==> src/rtl/freq_meter.sv <==
`default_nettype none
// ============================================================================
//  Module      : freq_meter
//  Description : Gated frequency counter. Counts rising edges of an
//                asynchronous input over a gate of GATE_CYCLES system clocks.
//                At the end of each gate the count is latched onto freq, and
//                freq_vld pulses for one clock. With the default 1 s gate at
//                100 MHz, the result is in Hz.
//  Build option: FREQ_BCD_EN - when defined, the edge counter is a chain of
//                NDIG BCD decades and freq is packed BCD (4*NDIG bits).
//                When undefined, the edge counter is a CNT_W-bit binary
//                counter.
//  Ports       :
//    clk_100m  in   1        system clock (single domain)
//    cr        in   1        asynchronous active-high reset
//    en        in   1        1 = measure continuously, 0 = idle / abort window
//    sig_in    in   1        asynchronous signal under measurement
//    freq      out  CNT_W    last latched edge count (4*NDIG with FREQ_BCD_EN)
//    freq_vld  out  1        one-cycle pulse, coincident with a freq update
//    ovf       out  1        last latched window saturated the counter
//  Revision    : 1.0 - initial release
// ============================================================================
module freq_meter #(
    parameter int GATE_CYCLES = 100_000_000,
    parameter int CNT_W       = 27,
    parameter int NDIG        = 8
) (
    input  logic                 clk_100m,
    input  logic                 cr,
    input  logic                 en,
    input  logic                 sig_in,
`ifdef FREQ_BCD_EN
    output logic [4*NDIG-1:0]    freq,
`else
    output logic [CNT_W-1:0]     freq,
`endif
    output logic                 freq_vld,
    output logic                 ovf
);

`ifdef FREQ_BCD_EN
    localparam int c_W = 4 * NDIG;
`else
    localparam int c_W = CNT_W;
`endif

    // GATE_CYCLES-1 always fits in clog2(GATE_CYCLES) bits for GATE_CYCLES >= 2.
    localparam int                  c_GATE_W    = (GATE_CYCLES > 1) ? $clog2(GATE_CYCLES) : 1;
    localparam logic [c_GATE_W-1:0] c_GATE_LAST = c_GATE_W'(GATE_CYCLES - 1);

    localparam logic [1:0] c_ST_IDLE  = 2'd0;
    localparam logic [1:0] c_ST_GATE  = 2'd1;
    localparam logic [1:0] c_ST_LATCH = 2'd2;

    // Configurations below these minimums are not supported; the counters
    // and gate compare assume them.
    generate
        if (GATE_CYCLES < 2 || CNT_W < 1 || NDIG < 1) begin : g_unsupported_cfg
        end
    endgenerate

    // ------------------------------------------------------------------
    // Input synchronizer (s1, s2) plus delay flop (s3) for edge detection
    // ------------------------------------------------------------------
    logic s1_q;
    logic s2_q;
    logic s3_q;
    logic w_rise;

    always_ff @(posedge clk_100m or posedge cr) begin
        if (cr) begin
            s1_q <= 1'b0;
            s2_q <= 1'b0;
            s3_q <= 1'b0;
        end else begin
            s1_q <= sig_in;
            s2_q <= s1_q;
            s3_q <= s2_q;
        end
    end

    assign w_rise = s2_q & ~s3_q;

    // ------------------------------------------------------------------
    // Control FSM
    // ------------------------------------------------------------------
    logic [1:0]          state_q;
    logic [1:0]          state_d;
    logic [c_GATE_W-1:0] gate_cnt_q;
    logic [c_GATE_W-1:0] gate_cnt_d;
    logic                w_gate_end;
    logic                w_count_en;
    logic                w_load;

    assign w_gate_end = (gate_cnt_q == c_GATE_LAST);

    // State register
    always_ff @(posedge clk_100m or posedge cr) begin
        if (cr) begin
            state_q <= c_ST_IDLE;
        end else begin
            state_q <= state_d;
        end
    end

    // Next-state logic
    always_comb begin
        state_d = state_q;
        case (state_q)
            c_ST_IDLE: begin
                if (en) begin
                    state_d = c_ST_GATE;
                end
            end
            c_ST_GATE: begin
                if (!en) begin
                    state_d = c_ST_IDLE;
                end else if (w_gate_end) begin
                    state_d = c_ST_LATCH;
                end
            end
            c_ST_LATCH: begin
                state_d = en ? c_ST_GATE : c_ST_IDLE;
            end
            default: begin
                state_d = c_ST_IDLE;
            end
        endcase
    end

    // Output / control decode
    always_comb begin
        freq_vld   = (state_q == c_ST_LATCH);
        // An en drop in GATE aborts the window in that same cycle, so that
        // cycle neither counts nor latches.
        w_count_en = (state_q == c_ST_GATE) && en;
        w_load     = w_count_en && w_gate_end;
    end

    // ------------------------------------------------------------------
    // Gate counter: runs only while counting; cleared otherwise
    // ------------------------------------------------------------------
    always_comb begin
        gate_cnt_d = '0;
        if (w_count_en && !w_gate_end) begin
            gate_cnt_d = gate_cnt_q + c_GATE_W'(1);
        end
    end

    always_ff @(posedge clk_100m or posedge cr) begin
        if (cr) begin
            gate_cnt_q <= '0;
        end else begin
            gate_cnt_q <= gate_cnt_d;
        end
    end

    // ------------------------------------------------------------------
    // Edge counter increment / full detection
    // ------------------------------------------------------------------
    logic [c_W-1:0] edge_cnt_q;
    logic [c_W-1:0] edge_cnt_d;
    logic [c_W-1:0] w_cnt_inc;
    logic           w_cnt_full;
    logic           sat_q;
    logic           sat_d;

`ifdef FREQ_BCD_EN
    // Ripple-carry chain of decades: a digit advances when every lower
    // digit is 9. Carry out of the top digit means the counter is all 9s.
    logic [NDIG:0] w_carry;

    assign w_carry[0] = 1'b1;

    generate
        for (genvar i = 0; i < NDIG; i++) begin : g_digit
            logic w_is9;
            assign w_is9          = (edge_cnt_q[4*i +: 4] == 4'd9);
            assign w_carry[i+1]   = w_carry[i] & w_is9;
            assign w_cnt_inc[4*i +: 4] = !w_carry[i] ? edge_cnt_q[4*i +: 4] :
                                         w_is9       ? 4'd0 :
                                                       edge_cnt_q[4*i +: 4] + 4'd1;
        end
    endgenerate

    assign w_cnt_full = w_carry[NDIG];
`else
    assign w_cnt_inc  = edge_cnt_q + c_W'(1);
    assign w_cnt_full = &edge_cnt_q;
`endif

    // A rise arriving while the counter is full is the lost edge that marks
    // the window as saturated; the count itself holds and never wraps.
    always_comb begin
        edge_cnt_d = '0;
        sat_d      = 1'b0;
        if (w_count_en) begin
            edge_cnt_d = edge_cnt_q;
            sat_d      = sat_q;
            if (w_rise) begin
                if (w_cnt_full) begin
                    sat_d = 1'b1;
                end else begin
                    edge_cnt_d = w_cnt_inc;
                end
            end
        end
    end

    always_ff @(posedge clk_100m or posedge cr) begin
        if (cr) begin
            edge_cnt_q <= '0;
            sat_q      <= 1'b0;
        end else begin
            edge_cnt_q <= edge_cnt_d;
            sat_q      <= sat_d;
        end
    end

    // ------------------------------------------------------------------
    // Result registers
    // ------------------------------------------------------------------
    // Loaded on the edge that enters LATCH, from the next-count value so the
    // final gate cycle's rise is included. This makes freq change on the
    // same edge that raises freq_vld.
    logic [c_W-1:0] freq_q;
    logic           ovf_q;

    always_ff @(posedge clk_100m or posedge cr) begin
        if (cr) begin
            freq_q <= '0;
            ovf_q  <= 1'b0;
        end else if (w_load) begin
            freq_q <= edge_cnt_d;
            ovf_q  <= sat_d;
        end
    end

    assign freq = freq_q;
    assign ovf  = ovf_q;

endmodule

`default_nettype wire

==> config.mk <==
export PLATFORM = asap7
export DESIGN_NAME = freq_meter
export DESIGN_NICKNAME = d
export VERILOG_FILES = /design/src/rtl/freq_meter.sv
export SDC_FILE = /design/constraint.sdc
export NUM_CORES = 1
export LEC_CHECK = 0
export BUFFER_PORTS_ARGS = -buffer_cell BUFx4_ASAP7_75t_R
export CORE_MARGIN = 0.5
export CORE_UTILIZATION = 30
export CORNER = WC
export CTS_BUF_LIST = BUFx8_ASAP7_75t_R
export CTS_CLUSTER_SIZE = 8
export DETAILED_ROUTE_END_ITERATION = 8
export PLACE_DENSITY = 0.49
export SYNTH_ARGS = -nofsm -noshare
export SYNTH_HDL_FRONTEND = slang
export SYNTH_SLANG_ARGS = --single-unit
export TNS_END_PERCENT = 50
==> constraint.sdc <==
# times in ps, capacitances in fF
create_clock -name clk_100m -period 1340 [get_ports clk_100m]
set_clock_uncertainty 10 [all_clocks]
set_input_delay 67 -clock clk_100m [delete_from_list [all_inputs] [get_ports clk_100m]]
set_output_delay 67 -clock clk_100m [all_outputs]
set_load 1 [all_outputs]
==> asap7_excerpts/config.mk <==
# Some lines of asap7/config.mk
# The design's config.mk overrides what is set with ?=.
export DONT_USE_CELLS          = *x1p*_ASAP7* *xp*_ASAP7*
export DONT_USE_CELLS          += SDF* ICG*
export MIN_ROUTING_LAYER       ?= M2
export MIN_CLK_ROUTING_LAYER   ?= M4
export MAX_ROUTING_LAYER       ?= M7
==> asap7_excerpts/tech.lef <==
# Some lines of asap7/lef/asap7_tech_1x_201209.lef
LAYER M1
  TYPE ROUTING ;
  DIRECTION VERTICAL ;
  PITCH 0.036 ;
  WIDTH 0.018 ;
END M1
LAYER M2
  TYPE ROUTING ;
  DIRECTION HORIZONTAL ;
  WIDTH 0.018 ;
  PITCH 0.045 0.036 ;
END M2
LAYER M3
  TYPE ROUTING ;
  DIRECTION VERTICAL ;
  PITCH 0.036 ;
  WIDTH 0.018 ;
END M3
LAYER M4
  TYPE ROUTING ;
  DIRECTION HORIZONTAL ;
  PITCH 0.048 ;
  WIDTH 0.024 ;
END M4
LAYER M5
  TYPE ROUTING ;
  DIRECTION VERTICAL ;
  PITCH 0.048 ;
  WIDTH 0.024 ;
END M5
LAYER M6
  TYPE ROUTING ;
  DIRECTION HORIZONTAL ;
  PITCH 0.064 ;
  WIDTH 0.032 ;
END M6
LAYER M7
  TYPE ROUTING ;
  DIRECTION VERTICAL ;
  PITCH 0.064 ;
  WIDTH 0.032 ;
  TYPE ROUTING ;
  DIRECTION VERTICAL ;
END M7
# Some lines of asap7/lef/asap7sc7p5t_28_R_1x_220121a.lef
SITE asap7sc7p5t
  CLASS CORE ;
  SIZE 0.054 BY 0.270 ;
END asap7sc7p5t
==> asap7_excerpts/setRC.tcl <==
# Some lines of asap7/setRC.tcl
# Resistance in kohm and capacitance in fF, per um of wire. Final timing uses extracted values instead.
set_layer_rc -layer M2 -resistance 4.62311E-02 -capacitance 1.84542E-01
set_layer_rc -layer M3 -resistance 3.63251E-02 -capacitance 1.53955E-01
set_layer_rc -layer M4 -resistance 2.03083E-02 -capacitance 1.89434E-01
set_layer_rc -layer M5 -resistance 1.93005E-02 -capacitance 1.71593E-01
set_layer_rc -layer M6 -resistance 1.18619E-02 -capacitance 1.76146E-01
set_layer_rc -layer M7 -resistance 1.25311E-02 -capacitance 1.47030E-01
set_wire_rc -signal -resistance 3.23151E-02 -capacitance 1.73323E-01
set_wire_rc -clock -resistance 5.13971E-02 -capacitance 1.44549E-01
==> asap7_excerpts/cells.lib <==
/* Excerpt of the cell library that the flow read, with its values unchanged. Cells: for some kinds
   of gate, the type with the most instances after synthesis (run 1). It also covers part of the
   worst setup path after synthesis (run 1). Some of that path's arcs have their delay table, with
   only the index points near the path's slews and loads. All files have the units and conditions of
   the first. Other cells, attributes and tables are omitted. */
/* asap7/lib/NLDM/asap7sc7p5t_INVBUF_RVT_SS_nldm_220122.lib.gz */
library (asap7sc7p5t_INVBUF_RVT_SS_nldm_211120) {
  delay_model : table_lookup;
  capacitive_load_unit (1,ff);
  leakage_power_unit : "1pW";
  time_unit : "1ps";
  voltage_unit : "1V";
  nom_temperature : 100;
  nom_voltage : 0.63;
  operating_conditions (PVT_0P63V_100C) {
    process : 1;
    temperature : 100;
    voltage : 0.63;
  }
  lu_table_template (delay_template_7x7_x1) {
    variable_1 : input_net_transition;
    variable_2 : total_output_net_capacitance;
  }
  cell (BUFx6f_ASAP7_75t_R) {
    area : 0.1458;
    pin (Y) {
      direction : output;
      function : "A";
      timing () {
        related_pin : "A";
        timing_sense : positive_unate;
        timing_type : combinational;
        cell_fall (delay_template_7x7_x1) {
          index_1 ("20, 40");
          index_2 ("2.88, 5.76, 11.52");
          values ( \
            "28.8082, 32.1925, 37.8381", \
            "35.6888, 39.0962, 44.7122" \
          );
        }
      }
    }
    pin (A) {
      direction : input;
      capacitance : 1.11924;
    }
  }
  cell (INVx1_ASAP7_75t_R) {
    area : 0.04374;
    leakage_power () {
      value : 707.158;
    }
    pin (Y) {
      direction : output;
      function : "!A";
    }
    pin (A) {
      direction : input;
      capacitance : 0.578766;
    }
  }
}
/* asap7/lib/NLDM/asap7sc7p5t_OA_RVT_SS_nldm_211120.lib.gz */
library (asap7sc7p5t_OA_RVT_SS_nldm_211120) {
  cell (OA21x2_ASAP7_75t_R) {
    area : 0.10206;
    leakage_power () {
      value : 2495.68;
    }
    pin (Y) {
      direction : output;
      function : "(A1 * B) + (A2 * B)";
    }
    pin (A1) {
      direction : input;
      capacitance : 0.513005;
    }
    pin (A2) {
      direction : input;
      capacitance : 0.542924;
    }
    pin (B) {
      direction : input;
      capacitance : 0.531608;
    }
  }
}
/* asap7/lib/NLDM/asap7sc7p5t_SEQ_RVT_SS_nldm_220123.lib */
library (asap7sc7p5t_SEQ_RVT_SS_nldm_220123) {
  lu_table_template (delay_template_7x7) {
    variable_1 : input_net_transition;
    variable_2 : total_output_net_capacitance;
  }
  cell (DFFASRHQNx1_ASAP7_75t_R) {
    area : 0.37908;
    leakage_power () {
      value : 4004.39;
    }
    pin (QN) {
      direction : output;
      function : "IQN";
      timing () {
        related_pin : "CLK";
        timing_sense : non_unate;
        timing_type : rising_edge;
        cell_fall (delay_template_7x7) {
          index_1 ("5, 10");
          index_2 ("2.88, 5.76, 11.52");
          values ( \
            "103.894, 124.444, 157.11", \
            "105.75, 126.286, 158.988" \
          );
        }
      }
    }
    pin (CLK) {
      direction : input;
      capacitance : 0.433982;
    }
    pin (D) {
      direction : input;
      capacitance : 0.527811;
    }
    pin (RESETN) {
      direction : input;
      capacitance : 0.704025;
    }
    pin (SETN) {
      direction : input;
      capacitance : 1.02641;
    }
    ff (IQN,IQNN) {
      clear : "!SETN";
      clocked_on : "CLK";
      next_state : "!D";
      preset : "!RESETN";
    }
  }
}
/* asap7/lib/NLDM/asap7sc7p5t_SIMPLE_RVT_SS_nldm_211120.lib.gz */
library (asap7sc7p5t_SIMPLE_RVT_SS_nldm_211120) {
  lu_table_template (delay_template_7x7_x1) {
    variable_1 : input_net_transition;
    variable_2 : total_output_net_capacitance;
  }
  cell (NAND2x1_ASAP7_75t_R) {
    area : 0.08748;
    leakage_power () {
      value : 1019.9;
    }
    pin (Y) {
      direction : output;
      function : "(!A) + (!B)";
    }
    pin (A) {
      direction : input;
      capacitance : 0.924899;
    }
    pin (B) {
      direction : input;
      capacitance : 0.924444;
    }
  }
  cell (NAND3x1_ASAP7_75t_R) {
    area : 0.16038;
    pin (Y) {
      direction : output;
      function : "(!A) + (!B) + (!C)";
      timing () {
        related_pin : "C";
        timing_sense : negative_unate;
        timing_type : combinational;
        cell_rise (delay_template_7x7_x1) {
          index_1 ("20, 40, 80");
          index_2 ("0.72, 1.44");
          values ( \
            "25.7117, 30.7018", \
            "33.1053, 38.0944", \
            "45.269, 51.6593" \
          );
        }
      }
    }
    pin (A) {
      direction : input;
      capacitance : 1.2053;
    }
    pin (B) {
      direction : input;
      capacitance : 1.17111;
    }
    pin (C) {
      direction : input;
      capacitance : 1.11928;
    }
  }
  cell (OR4x1_ASAP7_75t_R) {
    area : 0.10206;
    pin (Y) {
      direction : output;
      function : "(A) + (B) + (C) + (D)";
      timing () {
        related_pin : "A";
        timing_sense : positive_unate;
        timing_type : combinational;
        cell_fall (delay_template_7x7_x1) {
          index_1 ("40, 80");
          index_2 ("0.72, 1.44");
          values ( \
            "57.2389, 63.5329", \
            "67.2633, 73.7112" \
          );
        }
      }
    }
    pin (A) {
      direction : input;
      capacitance : 0.553988;
    }
    pin (B) {
      direction : input;
      capacitance : 0.50988;
    }
    pin (C) {
      direction : input;
      capacitance : 0.505853;
    }
    pin (D) {
      direction : input;
      capacitance : 0.524946;
    }
  }
  cell (OR5x1_ASAP7_75t_R) {
    area : 0.11664;
    pin (Y) {
      direction : output;
      function : "(A) + (B) + (C) + (D) + (E)";
      timing () {
        related_pin : "C";
        timing_sense : positive_unate;
        timing_type : combinational;
        cell_fall (delay_template_7x7_x1) {
          index_1 ("10, 20");
          index_2 ("0.72, 1.44, 2.88");
          values ( \
            "68.2751, 75.3588, 86.5638", \
            "70.1291, 77.1945, 88.3659" \
          );
        }
      }
      timing () {
        related_pin : "E";
        timing_sense : positive_unate;
        timing_type : combinational;
        cell_fall (delay_template_7x7_x1) {
          index_1 ("10, 20");
          index_2 ("0.72, 1.44");
          values ( \
            "71.802, 78.8959", \
            "73.7134, 80.7947" \
          );
        }
      }
    }
    pin (A) {
      direction : input;
      capacitance : 0.483058;
    }
    pin (B) {
      direction : input;
      capacitance : 0.434739;
    }
    pin (C) {
      direction : input;
      capacitance : 0.433194;
    }
    pin (D) {
      direction : input;
      capacitance : 0.434474;
    }
    pin (E) {
      direction : input;
      capacitance : 0.47167;
    }
  }
}
; Yosys cells after proc, flatten, opt, wreduce, memory -nomap -nowiden
; Index checks and enable logic that the tools add are counted.
; W data, S select, Z words.
[word_totals]
mem_count = 0
in_bits = 4
elab_cells = 37
regBits = 88
romBits = 0
latchBits = 0
ram_bits = 0
out_inout_bits = 29
[op_classes]
order_cmp = 0
n_mul = 0
div_mod_pow = 0
n_addsub = 2
bitwise_logic = 2
eq_ne = 5
n_shift = 0
n_reduce_logical = 7
muxes = 12
[ops]
columns = operator, n
row1 = $mux W27, 4
row2 = $add A27 B1 Y27 const B, 2
row3 = $eq A27 B27 Y1 const B, 1
row4 = $reduce_and A27 Y1, 1
row5 = $mux W2, 3
row6 = $pmux W2 S3, 1
row7 = $mux W1, 4
row8 = $logic_and A1 B1 Y1, 3
row9 = $ne A3 B3 Y1 const B, 1
row10 = $eq A2 B1 Y1 const B, 1
row11 = $eq A2 B2 Y1 const B, 1
row12 = $logic_not A2 Y1, 1
row13 = $ne A2 B2 Y1 const B, 1
row14 = $reduce_and A2 Y1, 1
row15 = $and A1 B1 Y1, 1
row16 = $logic_not A1 Y1, 1
row17 = $not A1 Y1, 1

; Logic depth before layout (Yosys ltp)
; Gate-level depths: netlist (run 1).
[depth]
ltp_word = 4
ltp_mapped = 8
mapped_depth_nobuf = 5

; Worst setup path before layout (run 1)
; OpenSTA, ideal clock, no wires.
[synth_timing]
kind = reg-to-reg
from = register gate_cnt_q[13]
to = register freq_q[10] (netlist: freq[10])
setup_time_ps = 38.8
stages_incl_launch_ff = 8
period_less_slack_ps = 527.4
required_time_ps = 1291.2
setup_slack_ps = 812.6
arrival_ps = 478.6
n_path_buf = 2
path_cell_list = DFFASRHQNx1 > OR4x1 > BUFx6f > OR5x1 > OR4x1 > BUFx6f > OR5x1 > NAND3x1
[synth_via]
elab_chain_len = 2
[synth_rtl]
columns = element, line_no
row1 = from (decl), 89  ; logic [c_GATE_W-1:0] gate_cnt_q;
row2 = from (signal assigned), 154  ; gate_cnt_q <= gate_cnt_d;
row3 = $eq A27 B27 Y1, 95  ; assign w_gate_end = (gate_cnt_q == c_GATE_LAST);
row4 = $logic_and A1 B1 Y1, 137  ; w_load = w_count_en && w_gate_end;
row5 = to (signal assigned), 234  ; freq_q <= edge_cnt_d;
row6 = to (decl), 226  ; logic [c_W-1:0] freq_q;
; Every way passes these cells.
; A chain may end at the register's enable or synchronous reset.

; Worst setup path in the final report (run 1)
; Same ends and word-level chain as after synthesis.

; Use of the excerpt's cells after synthesis (run 1)
[synth_cell_usage]
columns = lib_cell, n, total_area_um2
row1 = DFFASRHQNx1, 88, 33.359
row2 = NAND2x1, 50, 4.374
row3 = INVx1, 43, 1.881
row4 = OA21x2, 36, 3.674
row5 = OR4x1, 21, 2.143
row6 = OR5x1, 16, 1.866
row7 = BUFx6f, 2, 0.292
row8 = NAND3x1, 1, 0.160
row9 = types not in the excerpt (21), 190, 18.867
row10 = all cells, 447, 66.616

; Worst setup path after synthesis (run 1), arc by arc
; OpenSTA, ideal clock, no wires.
[synth_launch]
kind = reg-to-reg
launch_clk_at_ps = 0.0
[synth_path_arcs]
columns = lib_cell, arc, edge_in_out, input_slew_ps, fanout, load_fF, arc_delay_ps, out_arrival_ps
row1 = DFFASRHQNx1, CLK to QN, rise to fall, 0.0, 5, 3.51, 106.6, 106.6
row2 = OR4x1, A to Y, fall to fall, 66.0, 1, 1.12, 67.3, 173.9
row3 = BUFx6f, A to Y, fall to fall, 27.5, 10, 4.83, 33.7, 207.5
row4 = OR5x1, E to Y, fall to fall, 15.7, 1, 0.52, 71.0, 278.5
row5 = OR4x1, D to Y, fall to fall, 24.2, 1, 1.12, 63.9, 342.4
row6 = BUFx6f, A to Y, fall to fall, 26.6, 9, 6.18, 34.9, 377.3
row7 = OR5x1, C to Y, fall to fall, 17.9, 1, 1.07, 73.1, 450.4
row8 = NAND3x1, C to Y, fall to rise, 30.3, 1, 0.53, 28.2, 478.6
[synth_path_end]
arrival_ps = 478.6
required_time_ps = 1291.2
setup_slack_ps = 812.6

==> flow_summary.ini, run 1 <==
[finish]
areaGrowthSynthToFinish_pct = 16.5
insertedDiodeCount = 0
num-nets-final = 562
design_area_um2 = 77.6
fillCellCount = 1069
layout.core_utilization_pct = 35.2
layout-drive-gt1-share_pct = 27.2

[placement]
gp_routability_congestion = 0.535
numPortBuffers = 32
dpl-instance-area_um2 = 75.2
dp_hpwl_um = 872

[drt]
ant_nets = 0
vias = 4430
drt-vias-per-instance = 6.58
firstDrtPassIters = 3
wl_per_cell_um = 1.90
finalWirelength_mm = 1.28
drt_iter0_drc = 81
drt_drc_violations_left = 0

[logic_synthesis]
yosysMostFrequentCell = DFFASRHQNx1_ASAP7_75t_R
flops_latches_synth = 88
synth_async_sr_flop_share_pct = 100
synthesis.instances = 447
post-synth-top-area-cell = DFFASRHQNx1_ASAP7_75t_R
yosys.area.top_type_share_pct = 50.1
yosys.cell_types.count = 29
synth-warning-count = 1
post_synth.cell_area_avg_um2 = 0.149
synth_top_cells_by_area = DFFASRHQNx1_ASAP7_75t_R 50%, NAND2x1_ASAP7_75t_R 6.6%, OA21x2_ASAP7_75t_R 5.5%, OR3x1_ASAP7_75t_R 4.2%, AND3x1_ASAP7_75t_R 3.7%
synthesis.area_um2 = 66.6
synth_sequential_area_ratio_pct = 50.1
synth-main-ff-cell = DFFASRHQNx1_ASAP7_75t_R
synth_top_cells_by_count = 88 x DFFASRHQNx1_ASAP7_75t_R, 50 x NAND2x1_ASAP7_75t_R, 43 x INVx1_ASAP7_75t_R

[critical_path]
timing.critical_path.max_delay_family = simple AND/OR/NAND/NOR gates
r2r_end = freq[10]$_DFFE_PP0P_
critical_path.startpoint_type = register
worstPathBufferInverterCount = 1
worstPathCellList = OR4x1 -> OR5x1 -> OR4x1 -> BUFx2 -> OR5x1 -> NAND3x1
cp_data_arrival_time_ps = 674
critical_path_peak_fanout = 27
setup.worst_path.start = gate_cnt_q[13]$_DFF_PP0_
r2r_start = gate_cnt_q[13]$_DFF_PP0_
cp_slowest_stage_delay_ps = 120
timing_worst_setup_path_type = reg -> reg
r2r_setup_slack_ps = 703
worst-path-stages = 6
endpoint_kind = register
reg2regPathDepth = 6
critPathSlowestCell = DFFASRHQNx1_ASAP7_75t_R
setup.worst_path.end = freq[10]$_DFFE_PP0P_
timing.critical_path.required_ps = 1377

[floorplanning]
core_area_um2 = 221
start_util_pct = 30.2
floorplan.die_area_um2 = 253
dieWidth_um = 15.9
die_y_um = 15.9
count_of_pins_on_the_block_boundary = 33
floorplan.rows = 55

[sta]
post-route-min-period_ps = 637
setup-tns-final_ps = 0
portion_of_the_clock_cycle_consumed_by_the_worst_path_in_the_final_layout_pct = 47.6
final-setup-viol-count = 0
fmaxAchievable_ghz = 1.57
rsz0062_at_grt = false
normalized_max_slew_margin_pct = 26.2
hold_viol = 0
timing.hold.ws_ps = 14.3
drv_slew = 0
timing_worst_slew_pin_value_ps = 236

[power_and_ir_drop]
finalPower_mw = 0.0930
p_leak_nw = 743
vdd.ir_drop.worst_mv = 0.480
power.density_nw_per_um2 = 1200

[clock_network]
root_buffer = BUFx8_ASAP7_75t_R
clock_sink_count = 88
clk_pin_slew_ps = 28
cts_htree_levels = 3
cts-buffers-inserted = 9
worst_skew_pair_latency_ps = 79
postCtsSetupRepairBufs = 0
cts_tree = done
cts_buffer_depth = 2

[global_route]
first_pass_grt_wire_length_mm = 2.03
grt_max_degree = 60
first_global_vias = 4032
global_route.usage.total_pct = 6.39
globalRouteOverflowTotal = 0

[worst_hold_path]
hold_path.class = in -> reg

[flow_run]
maxCapViolations = 0

[outcome]
run_status = complete, no violations
-- stage by stage --
stage,instances,setup WS [ps]
final,673,703
after global routing,673,684
after CTS,673,704
after detailed placement,656,706
after global placement,656,709
after floorplan,534,813
-- per-layer routing --
layer | share of wire (%) | GRT usage [%] | wire [um] | up-vias
M4 | 5.4 | 1.84 | 69 | 31
M3 | 48 | 12.2 | 615 | 165
M2 | 45 | 15.8 | 568 | 2582
M6 | 0 | 0 | 0 | 0
M7 | 0 | 0 | 0 | -
M5 | 1.7 | 1.45 | 22 | 2
M1 | - | - | - | 1650
-- worst min-delay path by stage --
stage | startpoint | endpoint | slack (ps) | depth (start not counted)
CTS | sig_in | s1_q$_DFF_PP0_ | 13 | 2
global route | sig_in | s1_q$_DFF_PP0_ | 10 | 2
global placement | s1_q$_DFF_PP0_ | s2_q$_DFF_PP0_ | 58 | 1
finish | sig_in | s1_q$_DFF_PP0_ | 14 | 2
floorplan | sig_in | s1_q$_DFF_PP0_ | 38 | 0
detailed placement | s1_q$_DFF_PP0_ | s2_q$_DFF_PP0_ | 59 | 1
-- registers in the layout, indices dropped and copies added (netlist names) --
signal and flops:
s1_q 1, freq 27, state_q 2, sat_q 1, s3_q 1, ovf 1, s2_q 1, gate_cnt_q 27
edge_cnt_q 27
-- layout make-up --
type	instances	area, um^2	share of cell area [%]
Multi-Input combinational cell	291	29.3	37.7
Clock inverter	7	0.787	1.01
Inverter	43	1.92	2.48
Clock buffer	9	1.57	2.03
Tie cell	88	3.85	4.96
Tap cell	110	3.21	4.13
Timing Repair Buffer	37	3.63	4.68
Sequential cell	88	33.4	43.0
-- where the power goes --
group	internal, mW	switching, mW	leakage [nW]	total (mW)
clock network	0.0198	0.0228	38.4	0.0427
registers	0.0394	0.00110	179	0.0406
logic	0.00363	0.00550	526	0.00966
-- cell usage in the layout, fill, tap and decap left out, types with 2 or more instances in the layout --
| cell | instances |
|---|---|
| DFFASRHQNx1_ASAP7_75t_R | 88 |
| TIEHIx1_ASAP7_75t_R | 88 |
| NAND2x1_ASAP7_75t_R | 50 |
| INVx1_ASAP7_75t_R | 43 |
| OA21x2_ASAP7_75t_R | 36 |
| OR3x1_ASAP7_75t_R | 32 |
| BUFx4_ASAP7_75t_R | 32 |
| AND3x1_ASAP7_75t_R | 28 |
| OR2x2_ASAP7_75t_R | 23 |
| AND2x2_ASAP7_75t_R | 21 |
| OR4x1_ASAP7_75t_R | 21 |
| OAI21x1_ASAP7_75t_R | 17 |
| OR5x1_ASAP7_75t_R | 16 |
| XOR2x2_ASAP7_75t_R | 15 |
| AO21x1_ASAP7_75t_R | 11 |
| BUFx8_ASAP7_75t_R | 9 |
| NOR2x1_ASAP7_75t_R | 5 |
| BUFx2_ASAP7_75t_R | 5 |
| NOR3x1_ASAP7_75t_R | 3 |
| INVx4_ASAP7_75t_R | 3 |
| OA211x2_ASAP7_75t_R | 2 |
| AND5x1_ASAP7_75t_R | 2 |
| AOI21x1_ASAP7_75t_R | 2 |
| INVx2_ASAP7_75t_R | 2 |
-- what timing repair did --
action,in CTS,in global routing
endpoints found under the hold margin,1,0
resized for setup,0,0
hold buffers,1,0
endpoints found under the setup margin,0,0
-- cell families after synthesis --
kind of cell,after synthesis,synth area share [%]
other,1,0.0657
DFF,88,50.1
AOI/OAI and AO/OA,72,11.8
and+or+nand+nor,204,28.6
xor gates and xnor gates,15,3.61
buffers and inverters,67,5.87
Power figures use the tool's default switching activity.
==> run 2: changes to the inputs <==
==> constraint.sdc (replaced) <==
# times in ps, capacitances in fF
create_clock -name clk_100m -period 650 [get_ports clk_100m]
set_clock_uncertainty 10 [all_clocks]
set_input_delay 32.5 -clock clk_100m [delete_from_list [all_inputs] [get_ports clk_100m]]
set_output_delay 32.5 -clock clk_100m [all_outputs]
set_load 1 [all_outputs]
==> run 2 against run 1 <==
Against the previous run:
- setup slack worse by 610 ps
- routed wire length rose by 0.71%
- combinational power rose by 100%
- worst hold slack got worse by 6.9 ps
- clock power up 110%
- sequential share of layout area decreased by 0.26 points
- via count decreased by 1.2%
- cell area rose by 0.60%
- maximum frequency increased by 14%
- first-iteration DRC count rose by 28%
==> flow_summary.ini, run 2 (synthesis results as in run 1) <==
[floorplanning]
core_area_um2 = 221
die_y_um = 15.9
count_of_pins_on_the_block_boundary = 33
start_util_pct = 30.2
floorplan.die_area_um2 = 253
dieWidth_um = 15.9
floorplan.rows = 55

[finish]
design_area_um2 = 78.1
most-common-layout-cells = 88 x DFFASRHQNx1_ASAP7_75t_R, 88 x TIEHIx1_ASAP7_75t_R, 50 x NAND2x1_ASAP7_75t_R, 44 x INVx1_ASAP7_75t_R, 36 x OA21x2_ASAP7_75t_R
areaGrowthSynthToFinish_pct = 17.2
num-nets-final = 570
layout-drive-gt1-share_pct = 28.0
insertedDiodeCount = 0
layout.core_utilization_pct = 35.4

[power_and_ir_drop]
vdd.ir_drop.worst_mv = 0.912
power.density_nw_per_um2 = 2460
p_leak_nw = 758

[outcome]
run_status = complete, no violations

[clock_network]
postCtsSetupRepairBufs = 0
worst_skew_pair_latency_ps = 78
cts_htree_levels = 3
root_buffer = BUFx8_ASAP7_75t_R
cts.hold.buffers_added = 4
cts-buffers-inserted = 9
cts_buffer_depth = 2
clock_sink_count = 88
cts.repair.resized = 0
clk_pin_slew_ps = 27
cts_tree = done

[flow_run]
maxCapViolations = 0

[sta]
timing.hold.ws_ps = 7.42
portion_of_the_clock_cycle_consumed_by_the_worst_path_in_the_final_layout_pct = 85.7
rsz0062_at_grt = false
fmaxAchievable_ghz = 1.80
final-setup-viol-count = 0
post-route-min-period_ps = 557
drv_slew = 0
timing_worst_slew_pin_value_ps = 203
normalized_max_slew_margin_pct = 36.7
hold_viol = 0
setup-tns-final_ps = 0

[global_route]
grt_max_degree = 56
first_global_vias = 4155
first_pass_grt_wire_length_mm = 2.09
globalRouteOverflowTotal = 0
global_route.usage.total_pct = 6.55

[drt]
route.top_layer_used = M5
wl_per_cell_um = 1.89
routed-wl-m3_um = 628
drt_drc_violations_left = 0
firstDrtPassIters = 3
vias = 4376
finalWirelength_mm = 1.29
routed-wl-m4_um = 75
drt-vias-per-instance = 6.43
ant_nets = 0
m2Wirelength_um = 556
drt_iter0_drc = 104

[critical_path]
cp_data_arrival_time_ps = 597
timing.critical_path.required_ps = 690
timing_worst_setup_path_type = reg -> reg
critical_path.startpoint_type = register
critical_path_peak_fanout = 13
endpoint_kind = register
r2r_setup_slack_ps = 93

[placement]
gp_routability_congestion = 0.528
dpl-instance-area_um2 = 75.6
numPortBuffers = 32
dp_hpwl_um = 906

[worst_hold_path]
hold_path.class = in -> reg
run 2: cell types whose count changed in the layout (fill, tap and decap cells not counted), sizes merged:
cell,change
BUF,+9
CKINVDC,-1
run 2: metrics by stage:
step / worst slack, ps / cells / power [mW]
CTS: 94.9 / 681 / 0.195
floorplan: 123 / 534 / 0.0997
global route: 81.7 / 681 / 0.200
global placement: 106 / 661 / 0.105
detailed placement: 98.6 / 661 / 0.105
finish: 92.9 / 681 / 0.192
run 2: area by class of cell:
cell class / count / area (um^2)
tie cells: 88 / 3.85
repair buffers: 45 / 4.27
multi-input cells: 291 / 29.3
flip-flops and latches: 88 / 33.4
clock buffers: 10 / 1.75
fillers: 1089 / 142
well taps: 110 / 3.21
inverters: 43 / 1.92
clock inverters: 6 / 0.437
run 2: critical path, stage by stage, from the launching register on:
cell and delay (ps):
DFFASRHQNx1_ASAP7_75t_R 114, OR4x1_ASAP7_75t_R 84, OR5x1_ASAP7_75t_R 136, OR4x1_ASAP7_75t_R 88, XOR2x2_ASAP7_75t_R 61, OA21x2_ASAP7_75t_R 31
run 2: path summary, 6_finish.rpt:
check / to / depth (start not counted) / from
setup / recovery: freq[23]$_DFFE_PP0P_ / 5 / edge_cnt_q[1]$_DFF_PP0_
hold / removal: s1_q$_DFF_PP0_ / 3 / sig_in
setup reg to reg: freq[23]$_DFFE_PP0P_ / 5 / edge_cnt_q[1]$_DFF_PP0_
hold reg to reg: s2_q$_DFF_PP0_ / 1 / s1_q$_DFF_PP0_
max in group asynchronous: freq[3]$_DFFE_PP0P_ / 4 / cr
min in group asynchronous: gate_cnt_q[20]$_DFF_PP0_ / 3 / cr
run 2: routing by layer:
layer,GRT usage [%],vias to the layer above
M4,1.54,32
M5,1.66,0
M2,16.4,2527
M6,0,0
M7,0,-
M1,-,1666
M3,12.6,151
run 2: power breakdown:
part,switching (mW),total [mW],leakage [nW],internal (mW)
combinational,0.0114,0.0196,540,0.00770
clock,0.0453,0.0891,39.4,0.0438
sequential,0.00228,0.0836,179,0.0812
total,0.0589,0.192,758,0.133
==> run 3: changes to the inputs <==
--- a/config.mk
+++ b/config.mk
@@ -7,12 +7,12 @@
 export LEC_CHECK = 0
 export BUFFER_PORTS_ARGS = -buffer_cell BUFx4_ASAP7_75t_R
 export CORE_MARGIN = 0.5
-export CORE_UTILIZATION = 30
+export CORE_UTILIZATION = 50
 export CORNER = WC
 export CTS_BUF_LIST = BUFx8_ASAP7_75t_R
 export CTS_CLUSTER_SIZE = 8
 export DETAILED_ROUTE_END_ITERATION = 8
-export PLACE_DENSITY = 0.49
+export PLACE_DENSITY = 0.72
 export SYNTH_ARGS = -nofsm -noshare
 export SYNTH_HDL_FRONTEND = slang
 export SYNTH_SLANG_ARGS = --single-unit
==> run 3 against run 2 <==
Against the previous run:
- final cell count decreased by 4.1%
- sequential power about the same
- sequential share of layout area rose by 0.54 points
- worst hold slack gained 2.4 ps
- die area is 38% lower
- critical path depth up 1
- global-route usage increased by 2.9 points
- cell area fell by 1.3%
- combinational power barely moved
- flip-flop and latch count stayed put
- largest power group unchanged
==> flow_summary.ini, run 3 (synthesis results as in run 1) <==
[clock_network]
clock_sink_count = 88
cts_buffer_depth = 2
root_buffer = BUFx8_ASAP7_75t_R
postCtsSetupRepairBufs = 0
clk_pin_slew_ps = 25
cts_tree = done
cts_htree_levels = 3
worst_skew_pair_latency_ps = 78
cts-buffers-inserted = 9
cts.repair.resized = 0

[global_route]
globalRouteOverflowTotal = 0
global_route.usage.total_pct = 9.46
first_global_vias = 4100
grt_max_degree = 72
first_pass_grt_wire_length_mm = 1.93

[critical_path]
timing_worst_setup_path_type = reg -> reg
timing.critical_path.required_ps = 709
r2r_setup_slack_ps = 79
endpoint_kind = register
critical_path.startpoint_type = register
cp_data_arrival_time_ps = 631
critical_path_peak_fanout = 26

[power_and_ir_drop]
power.density_nw_per_um2 = 2460
vdd.ir_drop.worst_mv = 1.26
p_leak_nw = 753

[placement]
dp_hpwl_um = 812
gp_routability_congestion = 0.557
numPortBuffers = 32
dpl-instance-area_um2 = 74.8

[sta]
drv_slew = 0
portion_of_the_clock_cycle_consumed_by_the_worst_path_in_the_final_layout_pct = 87.9
fmaxAchievable_ghz = 1.75
final-setup-viol-count = 0
timing.hold.ws_ps = 9.80
post-route-min-period_ps = 571
normalized_max_slew_margin_pct = 23.1
timing_worst_slew_pin_value_ps = 246
setup-tns-final_ps = 0
rsz0062_at_grt = false
hold_viol = 0

[finish]
most-common-layout-cells = 88 x DFFASRHQNx1_ASAP7_75t_R, 88 x TIEHIx1_ASAP7_75t_R, 50 x NAND2x1_ASAP7_75t_R, 42 x INVx1_ASAP7_75t_R, 36 x OA21x2_ASAP7_75t_R
design_area_um2 = 77.1
areaGrowthSynthToFinish_pct = 15.8
layout-drive-gt1-share_pct = 28.1
fillCellCount = 695
insertedDiodeCount = 0
num-nets-final = 568

[floorplanning]
count_of_pins_on_the_block_boundary = 33
core_area_um2 = 130
floorplan.die_area_um2 = 157
start_util_pct = 51.1
die_y_um = 12.5
dieWidth_um = 12.5
floorplan.rows = 42

[drt]
firstDrtPassIters = 2
drt_iter0_drc = 115
vias = 4396
ant_nets = 0
drt_drc_violations_left = 0
finalWirelength_mm = 1.15
drt-vias-per-instance = 6.73
wl_per_cell_um = 1.76

[outcome]
run_status = complete, no violations

[flow_run]
maxCapViolations = 0

[worst_hold_path]
hold_path.class = in -> reg
run 3: changes by cell type in the layout (fill, tap and decap cells not counted), sizes merged:
cell  change
BUF       -2
run 3: routing by layer:
layer / up-vias / GRT usage [%] / wire length (um)
M7: - / 0 / 0
M6: 0 / 0 / 0
M5: 0 / 3.19 / 26
M4: 31 / 2.17 / 91
M3: 238 / 18.9 / 596
M2: 2465 / 22.2 / 436
M1: 1662 / - / -
run 3: worst paths after layout:
path / startpoint / end / cells after the start
setup / recovery: gate_cnt_q[13]$_DFF_PP0_ / freq[25]$_DFFE_PP0P_ / 6
hold / removal: sig_in / s1_q$_DFF_PP0_ / 3
setup reg to reg: gate_cnt_q[13]$_DFF_PP0_ / freq[25]$_DFFE_PP0P_ / 6
hold reg to reg: s1_q$_DFF_PP0_ / s2_q$_DFF_PP0_ / 1
max in group asynchronous: cr / edge_cnt_q[16]$_DFF_PP0_ / 3
min in group asynchronous: cr / freq[7]$_DFFE_PP0P_ / 2
run 3: stage by stage:
step	utilization, %	setup WS, ps	std cells	power [mW]
finish	59.1	78.8	653	0.190
global route	59.1	64.9	653	0.197
CTS	59.1	80.6	653	0.191
detailed placement	57.3	84.4	634	0.105
global placement	57.3	94.2	634	0.104
floorplan	-	123	534	0.0997
run 3: power breakdown:
part	internal, mW	leakage, nW	switching (mW)
Sequential	0.0812	179	0.00226
Combinational	0.00761	535	0.0113
Clock	0.0434	38.7	0.0433
Total	0.132	753	0.0568
run 3: worst max-delay path: stages (launching register included):
cell and delay (ps):
DFFASRHQNx1_ASAP7_75t_R 119, OR4x1_ASAP7_75t_R 99, OR5x1_ASAP7_75t_R 80, OR4x1_ASAP7_75t_R 67, BUFx3_ASAP7_75t_R 77, OR2x2_ASAP7_75t_R 65, OA21x2_ASAP7_75t_R 39
run 3: area by class of cell:
type	count	area, um^2	share of cell area, %
clock inverter	6	0.408	0.529
inverter	43	1.92	2.50
multi-input combinational	291	29.3	38.0
clock buffer	10	1.75	2.27
sequential	88	33.4	43.3
tap	84	2.45	3.18
tie	88	3.85	4.99
timing repair buffer	43	4.08	5.29
run 3: repair_timing:
action                     in CTS  in global routing
hold endpoints to repair        2                  0
hold buffers                    3                  0
setup endpoints to repair       0                  0
